### src/rtl/arb_pkg.sv
// Shared definitions for the grant/data stage: port count, output FSM state
// encoding and a helper turning a grant vector into a port index.
package arb_pkg;

  localparam int unsigned NPORT = 4;

  typedef enum logic {
    StEmpty = 1'b0,
    StFull  = 1'b1
  } state_e;

  // Index of the lowest set bit; 0 when nothing is set.
  function automatic logic [1:0] onehot_to_idx(input logic [NPORT-1:0] oh);
    logic [1:0] idx;
    logic       found;
    idx   = '0;
    found = 1'b0;
    for (int i = 0; i < int'(NPORT); i++) begin
      if (oh[i] && !found) begin
        idx   = 2'(i);
        found = 1'b1;
      end
    end
    return idx;
  endfunction

endpackage

### src/rtl/onehot_enc.sv
// Grant encoder: turns the arbiter grant vector into a port index plus a flag
// saying whether the grant may select a port.
// Build option GRANT_ONEHOT_CHK_EN: when defined only an exactly-one-hot grant
// is legal; otherwise any non-zero grant is legal and resolves to its lowest bit.
module onehot_enc
  import arb_pkg::*;
(
  input  logic [NPORT-1:0] grant,
  output logic [1:0]       idx,
  output logic             legal
);

  // Index decode and legality check are purely combinational.
  always_comb begin
    idx = onehot_to_idx(grant);
`ifdef GRANT_ONEHOT_CHK_EN
    // Non-zero with no second bit set.
    legal = (grant != '0) && ((grant & (grant - NPORT'(1))) == '0);
`else
    legal = (grant != '0);
`endif
  end

endmodule

### src/rtl/grant_data_stage.sv
// Output register stage behind a 4-port round-robin arbiter. Captures the
// granted port's beat into a single-entry slot, acknowledges it with a
// one-cycle in_ack pulse and counts beats taken during the current grant.
// Build option GRANT_ONEHOT_CHK_EN: multi-hot grants are refused and flagged on
// the sticky grant_err output; without it they resolve to the lowest set bit
// and grant_err is tied low.
module grant_data_stage
  import arb_pkg::*;
#(
  parameter int unsigned DW    = 8,
  parameter int unsigned CNT_W = 4
) (
  input  logic                clk,
  input  logic                rst_n,
  input  logic [NPORT-1:0]    grant,
  input  logic [NPORT-1:0]    in_valid,
  input  logic [NPORT*DW-1:0] in_data,
  output logic [NPORT-1:0]    in_ack,
  output logic                out_valid,
  input  logic                out_ready,
  output logic [DW-1:0]       out_data,
  output logic [1:0]          out_src,
  output logic [CNT_W-1:0]    beat_cnt,
  output logic                grant_err
);

  state_e           state_q, state_d;
  logic [DW-1:0]    data_q, data_d;
  logic [1:0]       src_q, src_d;
  logic [CNT_W-1:0] cnt_q, cnt_d;
  logic [NPORT-1:0] grant_q;

  logic [1:0]       grant_idx;
  logic             grant_legal;
  logic [DW-1:0]    sel_data;
  logic             sel_valid;
  logic             slot_free;
  logic             capture;

  onehot_enc u_onehot_enc (
    .grant (grant),
    .idx   (grant_idx),
    .legal (grant_legal)
  );

  // Select the granted port and decide whether its beat is taken this cycle.
  always_comb begin
    sel_data = '0;
    for (int i = 0; i < int'(NPORT); i++) begin
      if (2'(i) == grant_idx) begin
        sel_data = in_data[i*DW +: DW];
      end
    end
    sel_valid = in_valid[grant_idx];
    slot_free = (state_q == StEmpty) || out_ready;
    // Gating with rst_n keeps in_ack quiet while reset is held.
    capture   = rst_n && slot_free && grant_legal && sel_valid;
    in_ack    = capture ? (NPORT'(1) << grant_idx) : '0;
  end

  // Next state of the slot, its payload and the per-tenure beat counter.
  always_comb begin
    state_d = state_q;
    data_d  = data_q;
    src_d   = src_q;
    cnt_d   = cnt_q;
    if (capture) begin
      state_d = StFull;
      data_d  = sel_data;
      src_d   = grant_idx;
    end else if (out_ready) begin
      state_d = StEmpty;
    end
    // A new grant value starts a new tenure; the capture in that cycle is its first beat.
    if (grant != grant_q) begin
      cnt_d = capture ? CNT_W'(1) : '0;
    end else if (capture && (cnt_q != '1)) begin
      cnt_d = cnt_q + CNT_W'(1);
    end
  end

  // Output FSM with registered payload; reset discards any held beat.
  always_ff @(posedge clk or negedge rst_n) begin
    if (!rst_n) begin
      state_q <= StEmpty;
      data_q  <= '0;
      src_q   <= '0;
      cnt_q   <= '0;
      grant_q <= '0;
    end else begin
      state_q <= state_d;
      data_q  <= data_d;
      src_q   <= src_d;
      cnt_q   <= cnt_d;
      grant_q <= grant;
    end
  end

`ifdef GRANT_ONEHOT_CHK_EN
  logic err_q, err_d;

  // Any multi-hot grant latches the error until reset.
  always_comb begin
    err_d = err_q | ((grant != '0) && !grant_legal);
  end

  // Sticky error flag.
  always_ff @(posedge clk or negedge rst_n) begin
    if (!rst_n) begin
      err_q <= 1'b0;
    end else begin
      err_q <= err_d;
    end
  end

  assign grant_err = err_q;
`else
  assign grant_err = 1'b0;
`endif

  assign out_valid = (state_q == StFull);
  assign out_data  = data_q;
  assign out_src   = src_q;
  assign beat_cnt  = cnt_q;

endmodule

### config.mk
export PLATFORM = asap7
export DESIGN_NAME = grant_data_stage
export DESIGN_NICKNAME = d
export VERILOG_FILES = /design/src/rtl/arb_pkg.sv /design/src/rtl/onehot_enc.sv /design/src/rtl/grant_data_stage.sv
export SDC_FILE = /design/constraint.sdc
export NUM_CORES = 1
export LEC_CHECK = 0
export BUFFER_PORTS_ARGS = -buffer_cell BUFx2_ASAP7_75t_R
export CAP_MARGIN = 10
export CORE_MARGIN = 1
export CORE_UTILIZATION = 30
export CORNER = WC
export DETAILED_ROUTE_END_ITERATION = 8
export PLACE_DENSITY = 0.67
export REMOVE_ABC_BUFFERS = 1
export SLEW_MARGIN = 15
export SYNTH_ARGS = -nofsm -noshare
export SYNTH_HDL_FRONTEND = slang
export SYNTH_SLANG_ARGS = --single-unit
### constraint.sdc
# times in ps, capacitances in fF
create_clock -name clk -period 314 [get_ports clk]
set_clock_uncertainty 15 [all_clocks]
set_input_delay 15.7 -clock clk [delete_from_list [all_inputs] [get_ports clk]]
set_output_delay 15.7 -clock clk [all_outputs]
set_load 1 [all_outputs]
### asap7_excerpts/config.mk
# Excerpt of asap7/config.mk
# The design's config.mk overrides what is set with ?=.
export DONT_USE_CELLS          = *x1p*_ASAP7* *xp*_ASAP7*
export DONT_USE_CELLS          += SDF* ICG*
export PLACE_DENSITY ?= 0.60
export MIN_ROUTING_LAYER       ?= M2
export MIN_CLK_ROUTING_LAYER   ?= M4
export MAX_ROUTING_LAYER       ?= M7
### asap7_excerpts/tech.lef
# Excerpt of asap7/lef/asap7_tech_1x_201209.lef
LAYER M1
  TYPE ROUTING ;
  DIRECTION VERTICAL ;
  PITCH 0.036 ;
  WIDTH 0.018 ;
END M1
LAYER M2
  TYPE ROUTING ;
  DIRECTION HORIZONTAL ;
  WIDTH 0.018 ;
  PITCH 0.045 0.036 ;
END M2
LAYER M3
  TYPE ROUTING ;
  DIRECTION VERTICAL ;
  PITCH 0.036 ;
  WIDTH 0.018 ;
END M3
LAYER M4
  TYPE ROUTING ;
  DIRECTION HORIZONTAL ;
  PITCH 0.048 ;
  WIDTH 0.024 ;
END M4
LAYER M5
  TYPE ROUTING ;
  DIRECTION VERTICAL ;
  PITCH 0.048 ;
  WIDTH 0.024 ;
END M5
LAYER M6
  TYPE ROUTING ;
  DIRECTION HORIZONTAL ;
  PITCH 0.064 ;
  WIDTH 0.032 ;
END M6
LAYER M7
  TYPE ROUTING ;
  DIRECTION VERTICAL ;
  PITCH 0.064 ;
  WIDTH 0.032 ;
  TYPE ROUTING ;
  DIRECTION VERTICAL ;
END M7
# Excerpt of asap7/lef/asap7sc7p5t_28_R_1x_220121a.lef
SITE asap7sc7p5t
  CLASS CORE ;
  SIZE 0.054 BY 0.270 ;
END asap7sc7p5t
### asap7_excerpts/setRC.tcl
# Excerpt of asap7/setRC.tcl
# kohm/um and fF/um, for estimates until the routed wires are extracted.
set_layer_rc -layer M2 -resistance 4.62311E-02 -capacitance 1.84542E-01
set_layer_rc -layer M3 -resistance 3.63251E-02 -capacitance 1.53955E-01
set_layer_rc -layer M4 -resistance 2.03083E-02 -capacitance 1.89434E-01
set_layer_rc -layer M5 -resistance 1.93005E-02 -capacitance 1.71593E-01
set_layer_rc -layer M6 -resistance 1.18619E-02 -capacitance 1.76146E-01
set_layer_rc -layer M7 -resistance 1.25311E-02 -capacitance 1.47030E-01
set_wire_rc -signal -resistance 3.23151E-02 -capacitance 1.73323E-01
set_wire_rc -clock -resistance 5.13971E-02 -capacitance 1.44549E-01
### asap7_excerpts/cells.lib
/* An excerpt, not the whole library; the values are those that the flow read. It holds, for a
   selection of cell families, the type with the most instances after synthesis of run 1. Some cells
   of the worst setup path after synthesis of run 1 are included. Delay tables are given for some
   arcs of that path. All files have the units and conditions of the first. Everything else is left
   out. */
/* asap7/lib/NLDM/asap7sc7p5t_INVBUF_RVT_SS_nldm_220122.lib.gz */
library (asap7sc7p5t_INVBUF_RVT_SS_nldm_211120) {
  delay_model : table_lookup;
  capacitive_load_unit (1,ff);
  leakage_power_unit : "1pW";
  time_unit : "1ps";
  voltage_unit : "1V";
  nom_temperature : 100;
  nom_voltage : 0.63;
  operating_conditions (PVT_0P63V_100C) {
    process : 1;
    temperature : 100;
    voltage : 0.63;
  }
  cell (INVx1_ASAP7_75t_R) {
    area : 0.04374;
    leakage_power () {
      value : 707.158;
    }
    pin (Y) {
      direction : output;
      function : "!A";
    }
    pin (A) {
      direction : input;
      capacitance : 0.578766;
    }
  }
}
/* asap7/lib/NLDM/asap7sc7p5t_OA_RVT_SS_nldm_211120.lib.gz */
library (asap7sc7p5t_OA_RVT_SS_nldm_211120) {
  cell (OA21x2_ASAP7_75t_R) {
    area : 0.10206;
    leakage_power () {
      value : 2495.68;
    }
    pin (Y) {
      direction : output;
      function : "(A1 * B) + (A2 * B)";
    }
    pin (A1) {
      direction : input;
      capacitance : 0.513005;
    }
    pin (A2) {
      direction : input;
      capacitance : 0.542924;
    }
    pin (B) {
      direction : input;
      capacitance : 0.531608;
    }
  }
}
/* asap7/lib/NLDM/asap7sc7p5t_SEQ_RVT_SS_nldm_220123.lib */
library (asap7sc7p5t_SEQ_RVT_SS_nldm_220123) {
  lu_table_template (delay_template_7x7) {
    variable_1 : input_net_transition;
    variable_2 : total_output_net_capacitance;
  }
  cell (DFFASRHQNx1_ASAP7_75t_R) {
    area : 0.37908;
    leakage_power () {
      value : 4004.39;
    }
    pin (QN) {
      direction : output;
      function : "IQN";
      timing () {
        related_pin : "CLK";
        timing_sense : non_unate;
        timing_type : rising_edge;
        cell_fall (delay_template_7x7) {
          index_1 ("5, 10, 20, 40, 80, 160, 320");
          index_2 ("0.72, 1.44, 2.88, 5.76, 11.52, 23.04, 46.08");
          values ( \
            "80.3453, 89.6984, 103.894, 124.444, 157.11, 215.258, 327.35", \
            "82.1774, 91.5516, 105.75, 126.286, 158.988, 217.08, 329.112", \
            "85.879, 95.2297, 109.433, 129.978, 162.66, 220.817, 332.963", \
            "92.7843, 102.134, 116.347, 136.878, 169.595, 227.733, 339.94", \
            "103.8, 113.186, 127.4, 147.952, 180.674, 238.76, 350.848", \
            "119.48, 128.851, 143.06, 163.615, 196.357, 254.443, 366.515", \
            "141.763, 151.05, 165.217, 185.76, 218.484, 276.574, 388.898" \
          );
        }
      }
    }
    pin (CLK) {
      direction : input;
      capacitance : 0.433982;
    }
    pin (D) {
      direction : input;
      capacitance : 0.527811;
    }
    pin (RESETN) {
      direction : input;
      capacitance : 0.704025;
    }
    pin (SETN) {
      direction : input;
      capacitance : 1.02641;
    }
    ff (IQN,IQNN) {
      clear : "!SETN";
      clocked_on : "CLK";
      next_state : "!D";
      preset : "!RESETN";
    }
  }
}
/* asap7/lib/NLDM/asap7sc7p5t_SIMPLE_RVT_SS_nldm_211120.lib.gz */
library (asap7sc7p5t_SIMPLE_RVT_SS_nldm_211120) {
  lu_table_template (delay_template_7x7_x1) {
    variable_1 : input_net_transition;
    variable_2 : total_output_net_capacitance;
  }
  cell (OR2x2_ASAP7_75t_R) {
    area : 0.08748;
    pin (Y) {
      direction : output;
      function : "(A) + (B)";
      timing () {
        related_pin : "A";
        timing_sense : positive_unate;
        timing_type : combinational;
        cell_fall (delay_template_7x7_x1) {
          index_1 ("5, 10, 20, 40, 80, 160, 320");
          index_2 ("1.44, 2.88, 5.76, 11.52, 23.04, 46.08, 92.16");
          values ( \
            "35.482, 40.6937, 49.3193, 64.3653, 92.7919, 148.784, 260.431", \
            "36.8618, 42.101, 50.722, 65.7727, 94.2038, 150.192, 261.849", \
            "39.4118, 44.6492, 53.2617, 68.3489, 96.7655, 152.782, 264.424", \
            "44.2834, 49.4875, 58.1488, 73.2201, 101.653, 157.664, 269.293", \
            "52.104, 57.5934, 66.4009, 81.6684, 110.13, 166.133, 277.745", \
            "62.4248, 68.1651, 77.5249, 93.1923, 121.838, 177.845, 289.44", \
            "75.6178, 81.9792, 91.8812, 108.094, 137.037, 193.357, 305.081" \
          );
        }
      }
    }
    pin (A) {
      direction : input;
      capacitance : 0.473034;
    }
    pin (B) {
      direction : input;
      capacitance : 0.486821;
    }
  }
}
# --- Word level (Yosys, flattened, before mapping) ---
# Index checks and enable logic that the tools add are counted.
word_totals:
  memories: 0
  latch_bits: 0
  ramBits: 0
  regBits: 19
  mem_bits_ro: 0
  word_cells: 47
  output_inout_bits: 20
  input_bits: 43
op_classes:
  shift: 1
  bitwise_logic: 1
  n_reduce_logical: 15
  muxes: 18
  n_mul: 0
  n_addsub: 1
  n_lt_le_gt_ge: 1
  eq_ne: 5
  div: 0
op_table:
  columns: ["cell", "count"]
  rows:
  - ["2-to-1 mux 8 bit", 4]
  - ["2-to-1 mux 4 bit", 3]
  - ["2-to-1 mux 1 bit", 8]
  - ["logical AND 1 bit", 7]
  - ["adder 4 x 1 -> 4 bit (second input constant)", 1]
  - ["equality test 2 bit (first input constant)", 2]
  - ["2-to-1 mux 2 bit", 2]
  - ["inequality test 4 bit", 1]
  - ["inequality test 4 bit (second input constant)", 1]
  - ["nonzero test 2 bit", 2]
  - ["nonzero test 4 bit", 1]
  - ["left shift 1 x 2 -> 4 bit (first input constant)", 1]
  - ["zero test 1 bit", 3]
  - ["less-than comparator 2 x 3 -> 1 bit (second input constant)", 1]
  - ["binary-select mux 1 bit (select 2 bit)", 1]
  - ["equality test 1 x 2 -> 1 bit (first input constant)", 1]
  - ["zero test 2 bit", 1]
  - ["logical OR 1 bit", 1]
  - ["NOT 1 bit", 1]

# --- Longest topological paths before layout ---
# Gate-level depths: netlist of run 1.
depth:
  depth_word: 16
  mapped_depth: 7
  mapped_depth_nobuf: 5

# --- Cells and area by module ---
# A second synthesis of run 1 with hierarchy kept.
unflattened:
  cells_unflattened: 164
  area_unflattened_um2: 20.747
modules_own_cells:
  columns: ["module", "instances", "area_each_um2", "cells_each", "seq_area_each_um2"]
  rows:
  - ["grant_data_stage", 1, 20.193, 158, 7.203]
  - ["onehot_enc", 1, 0.554, 6, 0.000]

# --- Least setup slack after synthesis of run 1 ---
# OpenSTA, ideal clock, no wires.
synth_path:
  kind: "reg-to-reg"
  startpoint: "reg state_q (netlist: out_valid)"
  endpoint: "reg data_q[0] (netlist: out_data[0])"
  n_path_buf: 1
  setup_slack_ps: -42.3
  setup_ps: 34.1
  required_ps: 264.9
  stages_incl_launch_ff: 6
  arrival_ps: 307.3
  period_less_slack_ps: 356.3
  cell_sequence: "DFFASRHQNx1 > OR2x2 > OA211x2 > OAI21x1 > BUFx3 > OA21x2"
synth_between:
  elab_chain_len: 5
synth_lines:
  columns: ["item", "line_no", "text"]
  rows:
  - ["start, declared", "grant_data_stage.sv:27", "state_e state_q, state_d;"]
  - ["start signal, assigned", "grant_data_stage.sv:85", "state_q <= StEmpty;"]
  - ["start signal, assigned", "grant_data_stage.sv:91", "state_q <= state_d;"]
  - ["NOT 1 bit", "grant_data_stage.sv:55", "slot_free = (state_q == StEmpty) || out_ready;"]
  - ["logical OR 1 bit", "grant_data_stage.sv:55", null]
  - ["logical AND 1 bit (3 in series)", "grant_data_stage.sv:57", "capture = rst_n && slot_free && grant_legal && sel_valid;"]
  - ["end signal, assigned", "grant_data_stage.sv:92", "data_q <= data_d;"]
  - ["end, declared", "grant_data_stage.sv:28", "logic [DW-1:0] data_q, data_d;"]
# Every way passes these cells.
# A chain may end at the register's enable or synchronous reset.

# --- Worst setup path in the final report of run 1 ---
layout_path:
  startpoint: "reg state_q (netlist: out_valid)"
  endpoint: "out in_ack[3]"
layout_between:
  elab_chain_len: 6
layout_lines:
  columns: ["item", "line_no", "text"]
  rows:
  - ["NOT 1 bit", "grant_data_stage.sv:55", null]
  - ["logical OR 1 bit", "grant_data_stage.sv:55", null]
  - ["logical AND 1 bit (3 in series)", "grant_data_stage.sv:57", null]
  - ["2-to-1 mux 4 bit", "grant_data_stage.sv:58", "in_ack = capture ? (NPORT'(1) << grant_idx) : '0;"]
  - ["end, declared", "grant_data_stage.sv:18", "output logic [NPORT-1:0] in_ack,"]
# Every way passes these cells.

# --- Cells and area after synthesis of run 1, for the excerpt's cell types ---
synth_cell_usage:
  columns: ["lib_cell", "count", "total_area_um2"]
  rows:
  - ["INVx1", 20, 0.875]
  - ["DFFASRHQNx1", 19, 7.203]
  - ["OA21x2", 11, 1.123]
  - ["OR2x2", 3, 0.262]
  - ["other types (20)", 64, 6.926]
  - ["total", 117, 16.388]

# --- Cell delays on the worst setup path before layout of run 1 ---
# OpenSTA, ideal clock, no wires.
synth_path_start:
  kind: "reg-to-reg"
  launch_clock_arrival_ps: 0.0
synth_arcs:
  columns: ["lib_cell", "arc", "edges", "input_transition_ps", "load_fF", "cell_delay_ps", "out_arrival_ps"]
  rows:
  - ["DFFASRHQNx1", "CLK -> QN", "rise -> fall", 0.0, 1.05, 82.8, 82.8]
  - ["OR2x2", "A -> Y", "fall -> fall", 39.6, 1.26, 43.5, 126.3]
  - ["OA211x2", "C -> Y", "fall -> fall", 16.9, 1.66, 60.2, 186.5]
  - ["OAI21x1", "B -> Y", "fall -> rise", 25.6, 4.87, 29.5, 216.0]
  - ["BUFx3", "A -> Y", "rise -> rise", 79.8, 5.92, 54.6, 270.6]
  - ["OA21x2", "A1 -> Y", "rise -> rise", 35.8, 0.53, 36.7, 307.3]
synth_path_end:
  arrival_ps: 307.3
  required_ps: 264.9
  setup_slack_ps: -42.3

==> results.json, run 1 <==
{
  "m4WireLength_um": 37,
  "p_comb_share_pct": 39.5,
  "synthArstFlopShare_pct": 100,
  "crit_path_start_kind": "flop",
  "maxCapViolations": 0,
  "setup-violations-final": 19,
  "core_area_um2": 53.5,
  "fraction_of_layout_cells_with_a_size_suffix_above_1_pct": 58.6,
  "grt_util_m2_pct": 12.6,
  "syn_area_per_cell_um2": 0.140,
  "worst_hold_startpoint": "out_ready",
  "floorplan.die.width_um": 9.39,
  "ir_drop_mv": 1.57,
  "floorplan.die_area_um2": 88.2,
  "grt_usage_pct": 6.47,
  "m3_routed_length_um": 211,
  "switching_share_pct": 30.0,
  "place.gp.congestion": 0.512,
  "unrepaired_setup_endpoints_after_global_routing": "true",
  "cp-endpoint": "in_ack[3]",
  "tightest_slew_ps": 133,
  "final_common_cell": "BUFx2",
  "worstPathRequired_ps": 283,
  "dp_hpwl_um": 334,
  "first_global_vias": 1731,
  "cts_htree_levels": 1,
  "pwr-share-clk_pct": 22.4,
  "cts_num_sinks": 19,
  "power_density_mw_per_mm2": 5870,
  "synthToLayoutAreaGrowth_pct": 67.8,
  "global_route.usage.m3_pct": 12.7,
  "cts.root.buffer_cell": "BUFx2",
  "synth_cells": 117,
  "fin_total_pwr_w": 0.000162,
  "drt.antenna.violating_nets": 0,
  "cts-buffers-inserted": 3,
  "run_status": "finished with violations",
  "worst_setup_slack_before_clock_tree_synthesis_ps": -55.4,
  "final_area_um2": 27.5,
  "netlist-cell-type-count": 24,
  "count_of_buffers_from_port_buffering": 61,
  "drc_errors": 0,
  "final_core_util_pct": 51.4,
  "critical_path_class": "reg -> out",
  "internal_power_w": 0.000113,
  "worst_relative_slew_slack_pct": 58.6,
  "worstSkewPairLatency_ps": 68,
  "clk_path_buf_depth": 2,
  "setup.worst_path.end_class": "primary output",
  "crit-reg2reg-capture": "beat_cnt[1]$_DFFE_PN0P_",
  "cts_tree": "built",
  "fin_cells": 305,
  "antenna_diode_count": 0,
  "synth-seq-area-share_pct": 44.0,
  "global_route.usage.m4_pct": 2.19,
  "critical_path.cell_chain": "OR2x2 > OA211x2 > OAI21x1 > INVx2 > AND2x2 > BUFx3",
  "clk_transition_reported_paths_ps": 51,
  "final_cell_mix": "110 x BUFx2, 19 x INVx1, 19 x DFFASRHQNx1, 19 x TIEHIx1, 11 x OA21x2",
  "max_freq_ghz": 2.46,
  "timing.critical_path.arrival_ps": 376,
  "routedWlPerCell_um": 1.45,
  "top_flip_flop_cell_by_instance_count_after_synthesis": "DFFASRHQNx1",
  "busiest_layer": "M3",
  "vias_per_cell": 5.39,
  "die_h_um": 9.39,
  "route.final.wire_length_um": 443,
  "placement.cell_area_um2": 24.5,
  "power.share.sequential_pct": 38.1,
  "failed_checks": "negative setup slack",
  "maximum_number_of_pins_on_one_net_before_global_route_repair": 20,
  "timing.final.crit_share_pct": 129,
  "timing.reg2reg.worst_path_depth": 7,
  "globalRouteOverflowTotal": 0,
  "dr.pass1.iters": 4,
  "worstSetupStartpoint": "out_valid$_DFFE_PN0P_",
  "place.detailed.instances": 268,
  "r2r_slack_ps": -91,
  "leakage_power_of_the_design_nw": 283,
  "drv_slew": 0,
  "m2_routed_wirelength_after_detailed_routing_um": 146,
  "slowest_stage": "DFFASRHQNx1",
  "grt_pass1_wl_um": 731,
  "drt-initial-drc-count": 51,
  "initial_core_util_pct": 30.6,
  "ios": 63,
  "worst_slack_ps": -92.4,
  "r2r_start": "out_valid$_DFFE_PN0P_",
  "fin_crit_ps": 406,
  "cp_max_fo": 5,
  "synth_seq_cells": 19,
  "cp_slowest_stage_delay_ps": 102,
  "power.net_switching_w": 0.0000485,
  "hold_path.class": "in -> reg",
  "mappedNetlistArea_um2": 16.4,
  "std_cell_rows": 27,
  "count_of_endpoints_failing_hold_in_the_final_timing_report": 0,
  "finalNetCount": 295,
  "synth-warning-count": 1,
  "dr_total_vias": 1645
}
-- critical path, delay by kind of cell (launching register included) --
kind / cells / cell delay [ps]
buffers and inverters: 2 / 51
AO/OA/AOI/OAI: 2 / 78
flip-flops: 1 / 102
AND/OR/NAND/NOR: 2 / 77
-- final cells by class --
type                            instances  area [um^2]
Sequential cell                        19         7.20
Tap cell                               54         1.57
Fill cell                             299         26.0
Inverter                               20        0.889
Timing Repair Buffer                  118         8.91
Tie cell                               20        0.875
Clock buffer                            4        0.423
Multi-Input combinational cell         70         7.63
-- state kept, by name, summed over array words and instances, names as in the netlist --
signal and flops:
out_data 8, beat_cnt 4, grant_q 4, out_src 2, out_valid 1
-- cell usage after synthesis (2+ instances only) --
cell type | count | share of area (%)
AO21x1 | 3 | 1.6
NAND2x1 | 9 | 4.8
XOR2x2 | 4 | 3.9
OR3x1 | 3 | 1.6
AO32x1 | 8 | 5.7
NOR2x1 | 2 | 1.1
BUFx6f | 2 | 1.8
OA211x2 | 2 | 1.4
AND3x1 | 4 | 2.1
OR2x2 | 3 | 1.6
DFFASRHQNx1 | 19 | 44
OAI21x1 | 4 | 2.8
INVx1 | 20 | 5.3
AO221x1 | 8 | 7.1
BUFx2 | 3 | 1.3
OA21x2 | 11 | 6.9
AOI21x1 | 2 | 1.4
AND2x2 | 4 | 2.1
-- kinds of logic (layout without fill, tap and decap cells) --
family | Yosys count | count (layout) | share of synthesized area (%)
AOI/OAI and AO/OA | 39 | 39 | 28.0
and+or+nand+nor | 27 | 27 | 14.6
buffers and inverters | 26 | 142 | 8.99
DFF | 19 | 19 | 44.0
xor gates and xnor gates | 4 | 4 | 3.91
other | 2 | 20 | 0.534
-- worst min path at each step --
| stage | end | slack (ps) | cells past startpoint |
|---|---|---|---|
| 2_1_floorplan | beat_cnt[0]$_DFFE_PN0P_ | -28 | 0 |
| 3_3_place_gp | grant_q[3]$_DFF_PN0_ | 45 | 2 |
| 3_5_place_dp | grant_q[0]$_DFF_PN0_ | 45 | 2 |
| 4_1_cts | out_valid$_DFFE_PN0P_ | 3 | 5 |
| 5_1_grt | out_valid$_DFFE_PN0P_ | 6 | 5 |
| 6_report | out_valid$_DFFE_PN0P_ | 4 | 5 |
-- metrics by stage --
stage          hold slack [ps]  TNS [ps]
2_1_floorplan            -27.5     -1502
3_3_place_gp              44.9      -622
3_5_place_dp              45.4      -710
4_1_cts                   3.50     -1397
5_1_grt                   5.63     -1599
6_report                  4.16     -1422
-- routing by layer --
layer / vias to the layer above / share of wire [%]
M7: - / 0
M3: 110 / 48
M1: 655 / -
M6: 0 / 0
M5: 0 / 11
M2: 833 / 33
M4: 47 / 8.4
-- what timing repair did --
action / in CTS / in global routing
gates resized for setup: 8 / 0
pin swaps: 4 / 1
endpoints found under the hold margin: 32 / 0
cloned: 1 / 0
setup buffers: 3 / 2
hold buffers: 27 / 0
endpoints found under the setup margin: 18 / 19
-- power groups by stage --
stage	logic, W	clock network, W	registers, W
floorplan	0.0000298	0	0.0000625
global placement	0.0000559	0	0.0000628
detailed placement	0.0000562	0	0.0000629
CTS	0.0000635	0.0000370	0.0000616
global route	0.0000672	0.0000381	0.0000621
finish	0.0000638	0.0000362	0.0000615
(Power assumes the default switching activity.)
==> run 2: changes to the inputs <==
--- a/config.mk
+++ b/config.mk
@@ -5,13 +5,14 @@
 export SDC_FILE = /design/constraint.sdc
 export NUM_CORES = 1
 export LEC_CHECK = 0
+export ABC_AREA = 1
 export BUFFER_PORTS_ARGS = -buffer_cell BUFx2_ASAP7_75t_R
 export CAP_MARGIN = 10
 export CORE_MARGIN = 1
 export CORE_UTILIZATION = 30
 export CORNER = WC
 export DETAILED_ROUTE_END_ITERATION = 8
-export PLACE_DENSITY = 0.67
+export PLACE_DENSITY = 0.65
 export REMOVE_ABC_BUFFERS = 1
 export SLEW_MARGIN = 15
 export SYNTH_ARGS = -nofsm -noshare
==> run 2 against run 1 <==
- the flow still finishes with violations (negative setup slack)
- via count increased by 13%
- cell count up 16%
- fmax grew 0.15%
- register-to-register slack better by 18 ps
- non-clock buffer count up 20
- sequential power barely moved
- first-iteration DRC count down 76%
- critical path depth increased by 1
- hold slack got worse by 2.8 ps
- design area increased by 19%
- wire length rose by 12%
- largest cell class is now multi-input combinational cells
- largest power group unchanged
==> results.json, run 2 <==
{
  "globalRouteOverflowTotal": 0,
  "cts_num_sinks": 19,
  "setup.worst_path.end_class": "primary output",
  "grt_pass1_wl_um": 816,
  "yosys_top_cell_area_share_pct": 36.8,
  "hold_ws_ps": 1.34,
  "leakage_power_of_the_design_nw": 337,
  "clk_transition_reported_paths_ps": 55,
  "pwr-share-clk_pct": 19.8,
  "place.gp.congestion": 0.529,
  "critical_path.cell_chain": "OR2x2 > NAND3x1 > BUFx3 > AOI21x1 > BUFx3 > AND3x1 > BUFx3",
  "route.final.wire_length_um": 497,
  "synth_seq_cells": 19,
  "drt-initial-drc-count": 12,
  "worstPathRequired_ps": 283,
  "final_area_um2": 32.8,
  "power.net_switching_w": 0.0000629,
  "worstSkewPairLatency_ps": 69,
  "run_status": "finished with violations",
  "synth_area_leaders": "DFFASRHQNx1 37%, AOI221x1 8.3%, AOI21x1 7.7%, NOR2x1 6.7%, INVx1 5.6%",
  "r2r_start": "out_valid$_DFFE_PN0P_",
  "final_cell_mix": "127 x BUFx2, 24 x INVx1, 19 x DFFASRHQNx1, 19 x TIEHIx1, 13 x AOI21x1",
  "fraction_of_layout_cells_with_a_size_suffix_above_1_pct": 55.6,
  "ios": 63,
  "std_cell_rows": 29,
  "worst_setup_slack_before_clock_tree_synthesis_ps": -44.4,
  "worstSetupStartpoint": "out_valid$_DFFE_PN0P_",
  "dr.pass1.iters": 3,
  "largest_register_ffs": 8,
  "maxCapViolations": 0,
  "placement.cell_area_um2": 28.0,
  "post-synth-top-count-cell": "INVx1",
  "synthArstFlopShare_pct": 100,
  "unrepaired_setup_endpoints_after_global_routing": "true",
  "synth_area_leader_cell": "DFFASRHQNx1",
  "netlist_top_cells_count": "25 x INVx1, 19 x DFFASRHQNx1, 15 x NOR2x1, 13 x AOI21x1, 12 x NAND2x1",
  "count_of_endpoints_failing_hold_in_the_final_timing_report": 0,
  "multi_input_area_um2": 10.9,
  "drc_errors": 0,
  "critical_path_class": "reg -> out",
  "final_common_cell": "BUFx2",
  "ir_drop_mv": 1.74,
  "p_comb_share_pct": 46.7,
  "r2r_slack_ps": -73,
  "internal_power_w": 0.000120,
  "timing.critical_path.mode_cell": "BUFx3",
  "synth_cells": 143,
  "power.share.sequential_pct": 33.6,
  "core_area_um2": 63.0,
  "place.detailed.instances": 301,
  "failed_checks": "negative setup slack",
  "max_freq_ghz": 2.46,
  "netlist-cell-type-count": 22,
  "switching_share_pct": 34.3,
  "timing.final.crit_share_pct": 129,
  "first_global_vias": 1882,
  "die_h_um": 10.1,
  "synth-seq-area-share_pct": 36.8,
  "fin_crit_ps": 406,
  "vias_per_cell": 5.23,
  "antenna_diode_count": 0,
  "crit_path_start_kind": "flop",
  "routedWlPerCell_um": 1.40,
  "finalNetCount": 341,
  "count_of_buffers_from_port_buffering": 61,
  "top_flip_flop_cell_by_instance_count_after_synthesis": "DFFASRHQNx1",
  "dp_hpwl_um": 381,
  "syn_area_per_cell_um2": 0.137,
  "cp_max_fo": 4,
  "num-fill-cells": 357,
  "fin_cells": 355,
  "crit-reg2reg-capture": "out_data[1]$_DFFE_PN0P_",
  "cts_htree_levels": 1,
  "synth-warning-count": 1,
  "synthToLayoutAreaGrowth_pct": 67.5,
  "m3_routed_length_um": 247,
  "worst_slack_ps": -91.8,
  "clk_path_buf_depth": 2,
  "grt_usage_pct": 6.30,
  "initial_core_util_pct": 31.1,
  "cts_tree": "built",
  "cp-endpoint": "in_ack[2]",
  "register_area_um2": 7.20,
  "drt.antenna.violating_nets": 0,
  "tightest_slew_ps": 129,
  "maximum_number_of_pins_on_one_net_before_global_route_repair": 20,
  "drv_slew": 0,
  "timing.reg2reg.worst_path_depth": 9,
  "m4WireLength_um": 40,
  "setup-violations-final": 18,
  "timing.critical_path.arrival_ps": 375,
  "mappedNetlistArea_um2": 19.6,
  "dr_total_vias": 1855,
  "hold_path.class": "in -> reg",
  "floorplan.die_area_um2": 102,
  "cp_slowest_stage_delay_ps": 100,
  "cts-buffers-inserted": 3,
  "slowest_stage": "DFFASRHQNx1",
  "worst_relative_slew_slack_pct": 59.8,
  "m2_routed_wirelength_after_detailed_routing_um": 175,
  "power_density_mw_per_mm2": 5580,
  "cts.root.buffer_cell": "BUFx2",
  "floorplan.die.width_um": 10.1
}
run 2: cell types whose count changed after synthesis, moves of 3 or more:
cell      before  now
AND3x1         4    7
AO221x1        8    0
AO22x1         0    8
AO32x1         8    0
AOI21x1        2   13
AOI221x1       0    8
INVx1         20   25
NAND2x1        9   12
NOR2x1         2   15
OA21x2        11    0
OAI21x1        4    9
OR3x1          3    0
run 2: critical path, delay by kind of cell, from the launching register on:
kind            cells  cell delay [ps]
simple gates        3               97
buf+inv             3               94
flops               1              100
compound gates      1               14
run 2: how the worst min path moves through the flow:
stage | start | end | slack, ps | cells past startpoint
final | in_data[23] | out_data[7]$_DFFE_PN0P_ | 1 | 5
after global routing | in_data[22] | out_data[6]$_DFFE_PN0P_ | 0.1 | 5
after CTS | in_data[22] | out_data[6]$_DFFE_PN0P_ | 0.5 | 5
after detailed placement | in_data[5] | out_data[5]$_DFFE_PN0P_ | 40 | 3
after global placement | in_data[3] | out_data[3]$_DFFE_PN0P_ | 40 | 3
after floorplan | rst_n | beat_cnt[0]$_DFFE_PN0P_ | -28 | 0
run 2: what timing repair did:
action	CTS	global route
hold buffers	45	0
gates cloned	1	0
resized for setup	19	0
hold endpoints to repair	32	0
setup endpoints to repair	18	19
setup buffers	3	1
pin swaps	5	2
run 2: metrics by stage:
stage,setup TNS (ps),utilization [%],total power (W)
3_3_place_gp,-548,44.5,0.000131
5_1_grt,-1520,52.0,0.000191
2_1_floorplan,-1024,-,0.000101
6_report,-1251,52.0,0.000183
3_5_place_dp,-613,44.5,0.000132
4_1_cts,-1258,51.9,0.000184
run 2: cell type report:
cell class,count,area share (%)
sequential,19,22.0
tie,20,2.67
inverter,26,3.56
tap,58,5.16
clock buffer,4,1.29
timing repair buffer,138,32.2
multi-input combinational,90,33.2
run 2: cells by family (layout without fill, tap and decap cells):
group                     count (synthesis)  after routing  synth area share, %
and+or+nand+nor                          44             44                 21.0
AOI/OAI and AO/OA                        42             42                 28.6
buffers and inverters                    32            168                 9.90
DFF                                      19             19                 36.8
xor gates and xnor gates                  4              4                 3.28
other                                     2             20                0.447
run 2: layer usage:
layer | share of wire (%) | global-route usage [%] | up-vias
M1 | - | - | 757
M2 | 35 | 12.6 | 959
M3 | 50 | 13.6 | 97
M4 | 8.0 | 2.03 | 42
M5 | 6.8 | 2.24 | 0
M6 | 0 | 0 | 0
M7 | 0 | 0 | -
run 2: power by group through the flow:
stage	registers, W	clock network, W	logic, W
final	0.0000614	0.0000362	0.0000855
after floorplan	0.0000627	0	0.0000378
after global placement	0.0000629	0	0.0000683
after CTS	0.0000615	0.0000366	0.0000855
after detailed placement	0.0000629	0	0.0000687
after global routing	0.0000619	0.0000384	0.0000904
==> run 3: changes to the inputs <==
--- a/config.mk
+++ b/config.mk
@@ -8,11 +8,13 @@
 export ABC_AREA = 1
 export BUFFER_PORTS_ARGS = -buffer_cell BUFx2_ASAP7_75t_R
 export CAP_MARGIN = 10
+export CELL_PAD_IN_SITES_DETAIL_PLACEMENT = 1
+export CELL_PAD_IN_SITES_GLOBAL_PLACEMENT = 2
 export CORE_MARGIN = 1
-export CORE_UTILIZATION = 30
+export CORE_UTILIZATION = 27
 export CORNER = WC
 export DETAILED_ROUTE_END_ITERATION = 8
-export PLACE_DENSITY = 0.65
+export PLACE_DENSITY = 0.85
 export REMOVE_ABC_BUFFERS = 1
 export SLEW_MARGIN = 15
 export SYNTH_ARGS = -nofsm -noshare
==> run 3 against run 2 <==
- clock power decreased by 21%
- non-clock buffer count stayed put
- first-iteration DRC count rose by 58%
- die area grew 8.9%
- register-to-register slack gained 15 ps
- sequential share of layout area down 0.38 points
- critical endpoint is now in_ack[0]
- cell count grew 1.1%
- critical path depth did not move
- the flow still finishes with violations (negative setup slack)
==> results.json, run 3 (synthesis results as in run 2) <==
{
  "floorplan.die_area_um2": 111,
  "num-fill-cells": 528,
  "timing.critical_path.mode_cell": "BUFx3",
  "route.final.wire_length_um": 545,
  "worst_hold_startpoint": "in_data[22]",
  "crit_path_start_kind": "flop",
  "hold_path.class": "in -> reg",
  "worstSkewPairLatency_ps": 71,
  "cp_max_fo": 4,
  "cts-buffers-inserted": 3,
  "max_freq_ghz": 2.42,
  "maximum_number_of_pins_on_one_net_before_global_route_repair": 20,
  "first_global_vias": 1975,
  "place.gp.congestion": 0.522,
  "drv_slew": 0,
  "cts_htree_levels": 1,
  "run_status": "finished with violations",
  "slowest_stage": "DFFASRHQNx1",
  "m2_routed_wirelength_after_detailed_routing_um": 202,
  "count_of_endpoints_failing_hold_in_the_final_timing_report": 0,
  "clk_transition_reported_paths_ps": 60,
  "m4WireLength_um": 40,
  "r2r_start": "out_valid$_DFFE_PN0P_",
  "dr_total_vias": 1882,
  "setup.worst_path.end_class": "primary output",
  "clk_path_buf_depth": 2,
  "power_density_mw_per_mm2": 5380,
  "fraction_of_layout_cells_with_a_size_suffix_above_1_pct": 55.6,
  "tightest_slew_ps": 131,
  "cts_num_sinks": 19,
  "largest_register_ffs": 8,
  "critical_path.cell_chain": "OR2x2 > NAND3x1 > BUFx3 > AOI21x1 > BUFx3 > AND3x1 > BUFx3",
  "placement.cell_area_um2": 27.9,
  "cp-endpoint": "in_ack[0]",
  "switching_share_pct": 36.5,
  "final_cell_mix": "126 x BUFx2, 25 x INVx1, 19 x DFFASRHQNx1, 19 x TIEHIx1, 13 x AOI21x1",
  "fin_crit_ps": 414,
  "core_area_um2": 71.0,
  "cts.root.buffer_cell": "BUFx2",
  "final_common_cell": "BUFx2",
  "maxCapViolations": 0,
  "drc_errors": 0,
  "worst_slack_ps": -99.8,
  "setup-violations-final": 18,
  "r2r_slack_ps": -58,
  "setup_tns_ps": -1033,
  "vias_per_cell": 5.24,
  "floorplan.die.width_um": 10.5,
  "timing.critical_path.arrival_ps": 383,
  "final_area_um2": 33.4,
  "count_of_buffers_from_port_buffering": 61,
  "power.net_switching_w": 0.0000655,
  "internal_power_w": 0.000114,
  "drt-initial-drc-count": 19,
  "crit-reg2reg-capture": "out_src[0]$_DFFE_PN0P_",
  "failed_checks": "negative setup slack",
  "timing.critical_path.buf_inv": 3,
  "pwr-share-clk_pct": 15.9,
  "leakage_power_of_the_design_nw": 356,
  "ir_drop_mv": 1.60,
  "antenna_diode_count": 0,
  "drt.antenna.violating_nets": 0,
  "initial_core_util_pct": 27.6,
  "std_cell_rows": 31,
  "synthToLayoutAreaGrowth_pct": 70.4,
  "critical_path_class": "reg -> out",
  "dp_hpwl_um": 416,
  "finalNetCount": 341,
  "fin_cells": 359,
  "wp_depth": 7,
  "m3_routed_length_um": 264,
  "cts_tree": "built",
  "unrepaired_setup_endpoints_after_global_routing": "true",
  "cp_slowest_stage_delay_ps": 103,
  "timing.final.crit_share_pct": 132,
  "die_h_um": 10.5,
  "p_comb_share_pct": 49.9,
  "place.detailed.instances": 302,
  "routedWlPerCell_um": 1.52,
  "grt_pass1_wl_um": 926,
  "worstPathRequired_ps": 283,
  "power.share.sequential_pct": 34.2,
  "worstSetupStartpoint": "out_valid$_DFFE_PN0P_",
  "worst_relative_slew_slack_pct": 59.0,
  "ios": 63,
  "dr.pass1.iters": 2,
  "globalRouteOverflowTotal": 0,
  "timing.reg2reg.worst_path_depth": 8,
  "timing.critical_path.max_delay_family": "flip-flops",
  "grt_usage_pct": 6.53
}
## run 3: cell count changes in the layout (fill, tap and decap cells not counted)
cell     delta
BUFx12f     +3
BUFx3       -2
BUFx10      -1
BUFx2       -1
INVx1       +1
INVx2       -1
INVx4       +1
NAND2x1     -1
NAND2x2     +1
## run 3: metrics by stage
stage / power [W] / setup WS [ps] / hold slack (ps) / utilization [%]
final: 0.000179 / -99.8 / 1.24 / 47.0
after global placement: 0.000131 / -40.5 / 39.5 / 39.3
after detailed placement: 0.000132 / -50.1 / 40.0 / 39.3
after floorplan: 0.000101 / -79.0 / -27.5 / -
after global routing: 0.000187 / -118 / 0.794 / 47.0
after CTS: 0.000176 / -100 / 0.637 / 46.3
## run 3: final cells by class
| class | instances | area [um^2] | share of cell area [%] |
|---|---|---|---|
| clock buffers | 3 | 0.219 | 0.655 |
| clock inverters | 1 | 0.0875 | 0.262 |
| inverters | 26 | 1.15 | 3.45 |
| multi-input cells | 90 | 10.9 | 32.8 |
| flip-flops and latches | 19 | 7.20 | 21.6 |
| well taps | 62 | 1.81 | 5.42 |
| tie cells | 20 | 0.875 | 2.62 |
| repair buffers | 138 | 11.1 | 33.2 |
## run 3: timing repair
action                                  4_1_cts  5_1_grt
endpoints found under the setup margin       18       19
hold buffers                                 48        0
setup buffers                                 4        0
resized for setup                            17        7
cloned                                        1        0
hold endpoints to repair                     32        0
pin swaps                                     5        3
## run 3: power groups by stage
stage / registers (W) / clock network, W / logic (W)
floorplan: 0.0000627 / 0 / 0.0000378
global placement: 0.0000627 / 0 / 0.0000681
detailed placement: 0.0000629 / 0 / 0.0000690
CTS: 0.0000614 / 0.0000288 / 0.0000854
global route: 0.0000619 / 0.0000306 / 0.0000950
finish: 0.0000614 / 0.0000285 / 0.0000895
## run 3: tightest hold or removal path, stage by stage
cell and delay, ps:
BUFx2 22, AO22x1 29, AOI221x1 13, BUFx2 26
AOI21x1 12
## run 3: routing by layer
| layer | global-route usage (%) | vias up | share of wire (%) |
|---|---|---|---|
| M5 | 3.17 | 0 | 7.0 |
| M7 | 0 | - | 0 |
| M2 | 13.8 | 983 | 37 |
| M3 | 13.4 | 102 | 48 |
| M6 | 0 | 0 | 0 |
| M1 | - | 757 | - |
| M4 | 1.47 | 40 | 7.3 |
## run 3: worst min-delay path by stage
stage	end	cells past startpoint
floorplan	beat_cnt[0]$_DFFE_PN0P_	0
global placement	out_data[5]$_DFFE_PN0P_	3
detailed placement	out_data[5]$_DFFE_PN0P_	3
CTS	out_data[6]$_DFFE_PN0P_	5
global route	out_data[6]$_DFFE_PN0P_	5
finish	out_data[6]$_DFFE_PN0P_	5
